<file path="src/rtl/sweep_ctrl.sv">
// rtl/sweep_ctrl.sv - triangle-sweep sequencer driving an up/down counter's P_C/U_D lines.
// Turning-point dwell states are built only when SWEEP_CTRL_DWELL_EN is defined.
module sweep_ctrl #(
  parameter int WIDTH = 8,
  parameter int DWELL = 4
) (
  input  logic             CLK,
  input  logic             RST,
  input  logic             START,
  input  logic [WIDTH-1:0] LO,
  input  logic [WIDTH-1:0] HI,
  input  logic [3:0]       PASSES,
  input  logic [WIDTH-1:0] Q,
  output logic             P_C,
  output logic             U_D,
  output logic             BUSY,
  output logic             DONE,
  output logic             ERR
);

  if (DWELL < 1 || DWELL > 15) begin : g_dwell_range
    $error("sweep_ctrl: DWELL must be in 1..15");
  end

  typedef enum logic [2:0] {
    S_IDLE,
    S_SEEK,
    S_UP,
    S_DOWN,
    S_FIN
`ifdef SWEEP_CTRL_DWELL_EN
    , S_DWELL_HI,
    S_DWELL_LO
`endif
  } state_t;

  state_t           r_state;
  state_t           w_next;
  logic [WIDTH-1:0] r_lo;
  logic [WIDTH-1:0] r_hi;
  logic [3:0]       r_rem;
  logic             r_pc;
  logic             r_ud;
  logic             r_busy;
  logic             r_done;
  logic             r_err;
  logic [WIDTH-1:0] w_qn;
  logic             w_pc;
  logic             w_ud;
  logic             w_busy;
  logic             w_done;
  logic             w_err;
`ifdef SWEEP_CTRL_DWELL_EN
  logic [3:0]       r_dwell;
  logic             w_dwell_last;
  assign w_dwell_last = (r_dwell == 4'(DWELL - 1));
`endif

  // Value Q will hold after this edge; every arrival test looks ahead with it.
  assign w_qn = r_pc ? Q : (r_ud ? Q + 1'b1 : Q - 1'b1);

  always_ff @(posedge CLK) begin
    if (RST) begin
      r_state <= S_IDLE;
      r_lo    <= '0;
      r_hi    <= '0;
      r_rem   <= 4'd0;
      r_pc    <= 1'b1;
      r_ud    <= 1'b0;
      r_busy  <= 1'b0;
      r_done  <= 1'b0;
      r_err   <= 1'b0;
`ifdef SWEEP_CTRL_DWELL_EN
      r_dwell <= 4'd0;
`endif
    end else begin
      r_state <= w_next;
      r_pc    <= w_pc;
      r_ud    <= w_ud;
      r_busy  <= w_busy;
      r_done  <= w_done;
      r_err   <= w_err;
      if (r_state == S_IDLE && w_next == S_SEEK) begin
        r_lo  <= LO;
        r_hi  <= HI;
        r_rem <= PASSES;
      end
      if (r_state == S_DOWN && w_qn == r_lo) begin
        r_rem <= r_rem - 4'd1;
      end
`ifdef SWEEP_CTRL_DWELL_EN
      if (w_next != r_state) begin
        r_dwell <= 4'd0;
      end else if (r_state == S_DWELL_HI || r_state == S_DWELL_LO) begin
        r_dwell <= r_dwell + 4'd1;
      end
`endif
    end
  end

  always_comb begin
    w_next = r_state;
    case (r_state)
      S_IDLE: if (START && LO <= HI) w_next = S_SEEK;
      S_SEEK: if (w_qn == r_lo) w_next = (r_rem == 4'd0) ? S_FIN : S_UP;
`ifdef SWEEP_CTRL_DWELL_EN
      S_UP:       if (w_qn == r_hi) w_next = S_DWELL_HI;
      S_DWELL_HI: if (w_dwell_last) w_next = S_DOWN;
      S_DOWN:     if (w_qn == r_lo) w_next = S_DWELL_LO;
      S_DWELL_LO: if (w_dwell_last) w_next = (r_rem == 4'd0) ? S_FIN : S_UP;
`else
      S_UP:   if (w_qn == r_hi) w_next = S_DOWN;
      S_DOWN: if (w_qn == r_lo) w_next = (r_rem == 4'd1) ? S_FIN : S_UP;
`endif
      S_FIN:   w_next = S_IDLE;
      default: w_next = S_IDLE;
    endcase
  end

  // Moves are issued for the state being entered, so turns and restarts cost no hold cycle.
  always_comb begin
    w_pc   = 1'b1;
    w_ud   = r_ud;
    w_busy = (r_state != S_IDLE);
    w_done = (r_state == S_FIN);
    w_err  = (r_state == S_IDLE) && START && (LO > HI);
    if (r_state != S_IDLE) begin
      case (w_next)
        S_SEEK: if (w_qn != r_lo) begin w_pc = 1'b0; w_ud = (w_qn < r_lo); end
        S_UP:   if (w_qn != r_hi) begin w_pc = 1'b0; w_ud = 1'b1; end
        S_DOWN: if (w_qn != r_lo) begin w_pc = 1'b0; w_ud = 1'b0; end
        default: ;
      endcase
    end
  end

  assign P_C  = r_pc;
  assign U_D  = r_ud;
  assign BUSY = r_busy;
  assign DONE = r_done;
  assign ERR  = r_err;

endmodule

</file>
<file path="config.mk">
export PLATFORM = ihp-sg13g2
export DESIGN_NAME = sweep_ctrl
export DESIGN_NICKNAME = d
export VERILOG_FILES = /design/src/rtl/sweep_ctrl.sv
export SDC_FILE = /design/constraint.sdc
export NUM_CORES = 1
export LEC_CHECK = 0
export ABC_AREA = 1
export BUFFER_PORTS_ARGS = -buffer_cell sg13g2_buf_4
export CAP_MARGIN = 10
export CORE_ASPECT_RATIO = 1.5
export CORE_MARGIN = 30
export CORE_UTILIZATION = 45
export DETAILED_ROUTE_END_ITERATION = 16
export PLACE_DENSITY_LB_ADDON = 0.3
export SYNTH_ARGS = -nofsm -noshare
export SYNTH_HDL_FRONTEND = slang
export SYNTH_SLANG_ARGS = --single-unit
</file>
<file path="constraint.sdc">
create_clock -name CLK -period 1.8 [get_ports CLK]
set_input_delay 0.09 -clock CLK [delete_from_list [all_inputs] [get_ports CLK]]
set_output_delay 0.09 -clock CLK [all_outputs]
set_load 0.1 [all_outputs]
</file>
==> results of run 1 <==
[how the worst max path moves through the flow]
stage / cells past startpoint / slack [ns] / endpoint
detailed placement: 17 / -0.09 / U_D
CTS: 20 / -0.07 / U_D
finish: 20 / -0.06 / U_D
global placement: 19 / -0.04 / U_D
floorplan: 21 / -0.09 / U_D
global route: 21 / -0.30 / U_D
[cell families (layout without fill, tap and decap cells)]
logic type / after synthesis / count (layout) / share of synthesized area [%]
AND/OR/NAND/NOR: 132 / 132 / 30.7
AO/OA/AOI/OAI: 68 / 68 / 17.0
buffers and inverters: 53 / 131 / 9.71
flip-flops: 28 / 28 / 36.5
XOR/XNOR: 15 / 15 / 5.80
other: 1 / 28 / 0.193
[flip-flops by register name (all words and copies together) (netlist names)]
register,cells
r_hi,8
r_lo,8
r_rem,4
r_state,3
BUSY,1
DONE,1
ERR,1
P_C,1
U_D,1
[metal layers]
layer   wire length [um]  vias up
Metal2              4020      852
Metal3              2800       37
Metal5                 0        -
Metal4               229        0
Metal1                 -     1175
[worst reg2reg max path: stages (launching register included)]
cell	delay [ns]
dfrbpq_2	0.25
nand2_2	0.08
a21oi_2	0.09
nand2_2	0.07
nand2_2	0.05
xnor2_1	0.10
nand2_2	0.07
nand3_1	0.06
nand3_1	0.12
nor3_2	0.15
nand3_1	0.16
buf_1	0.10
nor2_2	0.06
nand2_2	0.05
nand3_1	0.06
nand2_2	0.05
nand2_2	0.04
nand2_2	0.05
nand2_2	0.04
nand2_2	0.05
nor2b_2	0.04
[cell type report]
cell class                      instances  area (sq um)  area share (%)
Tie cell                               28           203            4.23
Sequential cell                        28          1380            28.6
Multi-Input combinational cell        215          2050            42.7
Inverter                               46           265            5.52
Timing Repair Buffer                   77           816            17.0
Clock buffer                            8          94.3            1.96
[layout by cell type (no fill, tap or decap), types with 2 or more instances in the layout]
master,netlist,layout
a21oi_1,29,29
a22oi_1,7,7
and2_1,3,3
buf_1,5,43
buf_2,0,2
buf_4,0,40
dfrbpq_1,28,26
dfrbpq_2,0,2
inv_1,43,42
inv_2,2,2
inv_4,1,2
nand2_1,39,33
nand2_2,16,22
nand2b_1,5,5
nand3_1,22,22
nand3b_1,2,2
nand4_1,5,5
nor2_1,24,22
nor2_2,4,6
nor2b_1,2,2
nor2b_2,2,2
nor3_1,4,3
nor3_2,1,2
nor4_1,2,2
o21ai_1,30,30
tiehi,1,28
xnor2_1,13,13
xor2_1,2,2
[power groups by stage]
stage / registers (uW) / clock network [uW] / logic [uW]
2_1_floorplan: 931 / 0 / 192
3_3_place_gp: 919 / 0 / 295
3_5_place_dp: 920 / 0 / 301
4_1_cts: 908 / 258 / 309
5_1_grt: 910 / 275 / 353
6_report: 909 / 247 / 313
[per-stage QoR]
step | power, uW | setup WS, ns
6_report | 1470 | -0.0641
5_1_grt | 1540 | -0.304
2_1_floorplan | 1120 | -0.0948
3_3_place_gp | 1210 | -0.0365
4_1_cts | 1480 | -0.0686
3_5_place_dp | 1220 | -0.0916
[repair_timing]
action,4_1_cts,5_1_grt
pin swaps,7,6
setup buffers,7,7
resized for setup,4,6
setup endpoints to repair,6,9
==> impl_metrics.toml, run 1 <==
[outcome]
status = "complete, but fails checks"
failed_checks = "negative setup slack"

[synth]
synthTopCellsByCount = "inv_1 (43), nand2_1 (39), o21ai_1 (30)"
avgSynthCellArea_sq_um = 12.6
post-synth-top-count-cell = "inv_1"
ys_seq_elements = 28
synth_flop_cell = "dfrbpq_1"
synth_cell_types = 30
synth_area_leaders = "dfrbpq_1 (37%), nand2_1 (7.5%), o21ai_1 (7.2%), a21oi_1 (7.0%), inv_1 (6.2%)"
synth_top_area_share_pct = 36.5
syn_area_sq_um = 3760
yosysSeqAreaShare_pct = 36.5
ys_warn_count = 1
yosysTopAreaCell = "dfrbpq_1"
syn_inst = 297

[worst_setup_path]
r2r_start = "U_D"
reg2reg_to = "U_D"
path_cells = "nand2_2 -> a21oi_2 -> nand2_2 -> nand2_2 -> xnor2_1 -> nand2_2 -> nand3_1 -> nand3_1 -> nor3_2 -> nand3_1 -> buf_1 -> nor2_2 -> nand2_2 -> nand3_1 -> nand2_2 -> nand2_2 -> nand2_2 -> nand2_2 -> nand2_2 -> nor2b_2"
cpMaxStageDelayCell = "dfrbpq_2"
worstSetupStartpoint = "U_D"
cp_common_cell = "nand2_2"
cp_data_arrival_time_ns = 1.94
critPathKind = "register to register"
start_kind = "register"
critical_path_required_ns = 1.88
crit_path_max_fanout = 7
crit_family = "simple AND/OR/NAND/NOR gates"
crit_path_end_kind = "register"
slowest_delay_ns = 0.25
rrSetupSlack_ns = -0.06
reg2reg_depth = 20
cp_num_buf_inv = 1

[global_routing]
grt_max_degree = 9
use_metal4_pct = 0
track_usage_pct = 4.37
grt-ovfl-total = 0
grt_pass1_vias = 2028
grt_use_metal2_pct = 12.1
metal3_usage_pct = 6.10
antenna_found_initial = 0
grt_pass1_wl_mm = 11.5
busiest_layer = "Metal2"

[floorplan]
ios = 36
well_tap_count = 0
core-area_sq_um = 8100
placementRows = 29
die_w_um = 135
start_util_pct = 46.4
die_y_um = 172
die_area_sq_um = 23100

[power]
p_sw_share_pct = 21.9
irDropWorstVdd_mv = 6.74
pwr_density_cell_nw_per_um2 = 306
seq_power_share_pct = 61.9
p_int_uw = 1150
p_leak_uw = 0.226
p_sw_uw = 322
p_clk_share_pct = 16.8
combPwrFrac_pct = 21.3

[clock_network]
cts.htree.levels = 2
cts_buffers = 5
root_buffer = "buf_4"
cts.path.max_buffers = 2
path_clk_slew_ns = 0.05
clkLatencyLatePin_ns = 0.20
clock-sinks = 28
cts_tree = "done"
cts_hold_buf = 0

[min_path]
min_to = "r_state[1]"
min_from = "RST"
hold_class = "primary input to register"
hold_depth = 2

[drt]
wire_per_inst_um = 17.6
ant_nets = 0
drtIter0Drc = 96
routed_wl_mm = 7.06
drc = 0
post_drt_via_cell_ratio = 5.13
dr_total_vias = 2064
firstDrtPassIters = 4

[cells_and_area]
instances_no_fill = 402
final_nets = 432
antenna_cells = 0
final_cell_area_sq_um = 4800
fill_cells = 487
post-route-util_pct = 59.3
area_growth_pct = 27.9
drive_above_1_share_pct = 20.1

[timing]
period_share_pct = 104
layout_min_cycle_time_ns = 1.86
whs_ns = 0.0553
rsz0062_at_grt = "true"
hold_violations = 0
tightestPinTransition_ns = 0.262
fin_ws_ns = -0.0641
fmax_mhz = 536
drv_fanout = 0
setup_violations = 3
setup_tns_ns = -0.0988
fin_skew_ns = 0.00703
slew_headroom_pct = 89.6
slew_violations = 0

[place]
placed_cells = 381
place_area_sq_um = 4580
gp_congestion = 0.495
portBuffers = 35
hpwl_mm = 6.05

[flow_run]
cap_violations = 0
Note: power is estimated with default switching activity, not from simulation.
==> inputs of run 2 (changes only) <==
- CORE_ASPECT_RATIO: 1.5 -> 2
- PLACE_DENSITY_LB_ADDON: 0.3 -> 0.12
- RECOVER_POWER: default -> 25
==> run 2 against run 1 <==
Compared with the run above: the flow still finishes with violations (negative setup slack); first-iteration DRC count up 1.0%; final cell count down 0.50%; clock-buffer cell count down 1; setup slack worse by 0.079 ns; sequential share of layout area up 0.16 points; combinational power about the same; die area up 1.9%; clock power about the same; via count about the same; hold slack worse by 0.0035 ns; largest cell class unchanged.
==> impl_metrics.toml, run 2 (synthesis gave the netlist of run 1 again) <==
[min_path]
hold_class = "primary input to register"
min_from = "RST"
hold_depth = 2
min_to = "r_state[0]"

[cells_and_area]
final_cell_mix = "inv_1 (42), buf_1 (42), buf_4 (37)"
drive_above_1_share_pct = 20.5
antenna_cells = 0
final_nets = 431
instances_no_fill = 400
largestRegisters = "r_hi x8, r_lo x8, r_rem x4"
area_growth_pct = 27.1
final_cell_area_sq_um = 4780
post-route-util_pct = 57.8

[worst_setup_path]
r2r_start = "U_D"
critPathKind = "register to register"
start_kind = "register"
reg2reg_to = "U_D"
cp_data_arrival_time_ns = 2.03
cpMaxStageDelayCell = "dfrbpq_2"
path_cells = "xor2_1 -> nor2b_2 -> nand3_1 -> nand3_1 -> nand3_1 -> nand2_2 -> buf_1 -> nand2_2 -> xnor2_1 -> nor2_2 -> nand3_1 -> nand2b_1 -> nand3_1 -> inv_2 -> nand2_2 -> nand2_2 -> nand2_2 -> nand2_2 -> nor2b_2"
crit_path_max_fanout = 7
crit_family = "simple AND/OR/NAND/NOR gates"
slowest_delay_ns = 0.25
reg2reg_depth = 19
cp_common_cell = "nand2_2"
rrSetupSlack_ns = -0.14
cp_num_buf_inv = 2
critical_path_required_ns = 1.88
crit_path_end_kind = "register"

[clock_network]
root_buffer = "buf_4"
clkLatencyLatePin_ns = 0.20
path_clk_slew_ns = 0.05
clock-sinks = 28
cts.htree.levels = 2
cts_buffers = 5
cts_hold_buf = 0
cts_tree = "done"
cts.path.max_buffers = 2

[drt]
dr_wl_metal4_um = 166
drtIter0Drc = 97
wire_per_inst_um = 19.3
ant_nets = 0
drc = 0
wl_metal3_mm = 2.59
wl_metal2_mm = 4.97
dr_total_vias = 2065
post_drt_via_cell_ratio = 5.16
firstDrtPassIters = 4
routed_wl_mm = 7.73

[place]
placed_cells = 380
gp_congestion = 0.495
place_area_sq_um = 4570
place_ws_ns = -0.108
portBuffers = 35
hpwl_mm = 6.53

[floorplan]
well_tap_count = 0
die_w_um = 125
core-area_sq_um = 8270
ios = 36
die_area_sq_um = 23600
start_util_pct = 45.4
placementRows = 34
die_y_um = 189

[timing]
fin_ws_ns = -0.143
period_share_pct = 108
hold_violations = 0
setup_violations = 8
rsz0062_at_grt = "true"
fin_skew_ns = 0.00351
drv_fanout = 0
slew_violations = 0
slew_headroom_pct = 83.1
fmax_mhz = 515
layout_min_cycle_time_ns = 1.94
tightestPinTransition_ns = 0.424

[global_routing]
antenna_found_initial = 0
grt_pass1_wl_mm = 12.3
metal3_usage_pct = 5.57
busiest_layer = "Metal2"
grt_use_metal2_pct = 13.8
grt-ovfl-total = 0
grt_pass1_vias = 1977
track_usage_pct = 4.63
grt_max_degree = 9
use_metal4_pct = 0.137

[outcome]
status = "complete, but fails checks"
failed_checks = "negative setup slack"

[power]
pwr_density_cell_nw_per_um2 = 308
p_leak_uw = 0.237
irDropWorstVdd_mv = 8.06
power_uw = 1470

[flow_run]
cap_violations = 0
run 2: area by class of cell:
type | instances | area, sq um
clock buffer | 7 | 87.1
timing repair buffer | 76 | 791
multi-input combinational | 215 | 2050
sequential | 28 | 1380
inverter | 46 | 265
tie | 28 | 203
fill | 506 | 3490
run 2: through the flow:
step | setup TNS, ns | hold WS (ns)
floorplan | -0.107 | 0.143
global placement | -0.182 | 0.257
detailed placement | -0.488 | 0.253
CTS | -0.171 | 0.0424
global route | -2.08 | 0.0385
finish | -0.630 | 0.0518
run 2: worst max path at each step:
stage	cells after the start	end	slack, ns	startpoint
after floorplan	21	U_D	-0.09	U_D
after global placement	16	U_D	-0.08	U_D
after detailed placement	20	U_D	-0.11	U_D
after CTS	18	U_D	-0.07	U_D
after global routing	19	U_D	-0.29	U_D
final	19	U_D	-0.14	U_D
run 2: power by group:
| group | switching, uW | total (uW) | internal, uW |
|---|---|---|---|
| clock network | 132 | 248 | 115 |
| registers | 16.0 | 908 | 892 |
| logic | 184 | 313 | 130 |
run 2: what timing repair did:
| action | 4_1_cts | 5_1_grt |
|---|---|---|
| pin swaps | 19 | 10 |
| endpoints found under the setup margin | 7 | 9 |
| resized for setup | 7 | 7 |
| setup buffers | 7 | 7 |
run 2: routing by layer:
metal | vias to the layer above | share of wire [%]
Metal1 | 1169 | -
Metal2 | 870 | 64
Metal3 | 26 | 33
Metal4 | 0 | 2.1
Metal5 | - | 0
==> inputs of run 3 (changes only) <==
- clock period: 1.8 -> 2.35 ns (I/O delays scaled with it)
==> run 3 against run 2 <==
Compared with the run above: the flow now finishes without violations; clock skew about the same; combinational power decreased by 30%; critical endpoint unchanged; clock power decreased by 29%; final cell count decreased by 8.0%; via count decreased by 6.6%; critical path type unchanged; sequential share of layout area increased by 2.0 points; highest routed layer unchanged; register-to-register slack improved by 0.39 ns.
==> impl_metrics.toml, run 3 (synthesis gave the netlist of run 1 again) <==
[clock_network]
clkLatencyLatePin_ns = 0.20
cts_tree = "done"
cts_buffers = 5
cts.htree.levels = 2
cts_hold_buf = 0
root_buffer = "buf_4"
path_clk_slew_ns = 0.05
cts.path.max_buffers = 2
ctsResizeCount = 0
cts_setup_buffers = 0
clock-sinks = 28

[floorplan]
placementRows = 34
die_area_sq_um = 23600
die_y_um = 189
well_tap_count = 0
start_util_pct = 45.4
die_w_um = 125
core-area_sq_um = 8270
ios = 36

[timing]
setup_violations = 0
layout_min_cycle_time_ns = 2.11
rsz0062_at_grt = "false"
drv_fanout = 0
setup_tns_ns = 0
whs_ns = 0.0819
period_share_pct = 89.6
tightestPinTransition_ns = 0.446
slew_headroom_pct = 82.2
fin_skew_ns = 0.00318
slew_violations = 0
fmax_mhz = 475
hold_violations = 0

[cells_and_area]
final_common_cell = "inv_1"
final_cell_mix = "inv_1 (43), nand2_1 (39), buf_4 (34)"
largestRegisters = "r_hi x8, r_lo x8, r_rem x4"
regArea_sq_um = 1370
multi_input_area_sq_um = 2010
instances_no_fill = 368
antenna_cells = 0
final_nets = 401
drive_above_1_share_pct = 16.8
final_cell_area_sq_um = 4470
fill_cells = 522
area_growth_pct = 18.9

[worst_setup_path]
start_kind = "register"
critPathKind = "register to register"
cp_data_arrival_time_ns = 2.19
reg2reg_depth = 21
critical_path_required_ns = 2.43
crit_path_max_fanout = 6
crit_path_end_kind = "register"

[place]
portBuffers = 35
placed_cells = 363
hpwl_mm = 6.41
place_area_sq_um = 4430
gp_congestion = 0.489

[drt]
wire_per_inst_um = 19.8
drtIter0Drc = 94
drc = 0
post_drt_via_cell_ratio = 5.24
ant_nets = 0
dr_total_vias = 1929
routed_wl_mm = 7.29
firstDrtPassIters = 4

[power]
pwr_density_cell_nw_per_um2 = 245
irDropWorstVdd_mv = 3.42
p_leak_uw = 0.250

[global_routing]
busiest_layer = "Metal2"
grt_pass1_vias = 1919
grt_max_degree = 9
antenna_found_initial = 0
metal3_usage_pct = 5.32
grt_pass1_wl_mm = 11.7
track_usage_pct = 4.42
use_metal4_pct = 0.195
grt-ovfl-total = 0
grt_use_metal2_pct = 13.1

[outcome]
status = "complete, no violations"

[flow_run]
cap_violations = 0

[min_path]
hold_depth = 2
hold_class = "primary input to register"
[run 3: cell count changes in the layout (fill, tap and decap cells not counted), sizes merged]
cell	delta
buf	-32
[run 3: path summary, 6_finish.rpt]
path                                  from         end  slack, ns
worst max-delay path                   U_D         U_D       0.24
worst max register to register         U_D         U_D       0.24
worst min-delay path                   RST  r_state[1]       0.08
worst min register to register  r_state[0]        DONE       0.28
[run 3: layer usage]
| metal | vias up | wire length [um] |
|---|---|---|
| Metal5 | - | 0 |
| Metal3 | 29 | 2420 |
| Metal2 | 789 | 4660 |
| Metal1 | 1111 | - |
| Metal4 | 0 | 217 |
[run 3: power breakdown]
| part | total (uW) | switching (uW) | internal (uW) |
|---|---|---|---|
| Clock | 176 | 97.4 | 78.8 |
| Combinational | 220 | 133 | 86.9 |
| Sequential | 695 | 11.6 | 684 |
| Total | 1090 | 242 | 849 |
[run 3: stage by stage]
step           setup WS (ns)  util (%)  total power, uW
2_1_floorplan          0.244         -              858
5_1_grt               0.0415      54.0             1140
4_1_cts                0.208      54.5             1100
6_report               0.244      54.0             1090
3_3_place_gp           0.236      53.6              925
3_5_place_dp           0.222      53.6              927
[run 3: final cells by class]
cell class | count | area share [%]
multi-input combinational | 215 | 45.1
sequential | 28 | 30.8
timing repair buffer | 46 | 12.2
inverter | 46 | 5.81
tie | 28 | 4.55
clock buffer | 5 | 1.63
[run 3: critical path, stage by stage, from the launching register on]
cell	delay [ns]
dfrbpq_2	0.23
buf_1	0.13
nand2_1	0.08
nor2b_2	0.16
nand3_1	0.17
nand2_1	0.11
nand2_2	0.07
nand3_1	0.07
nand2_2	0.06
nand3_1	0.07
nand2_2	0.06
nor2_2	0.10
nand3_1	0.18
nor2_2	0.11
nand2_2	0.07
nand3_1	0.07
nand2_2	0.06
nand2_2	0.05
nand2_2	0.05
nand2_2	0.03
nand2_2	0.04
nor2b_2	0.04
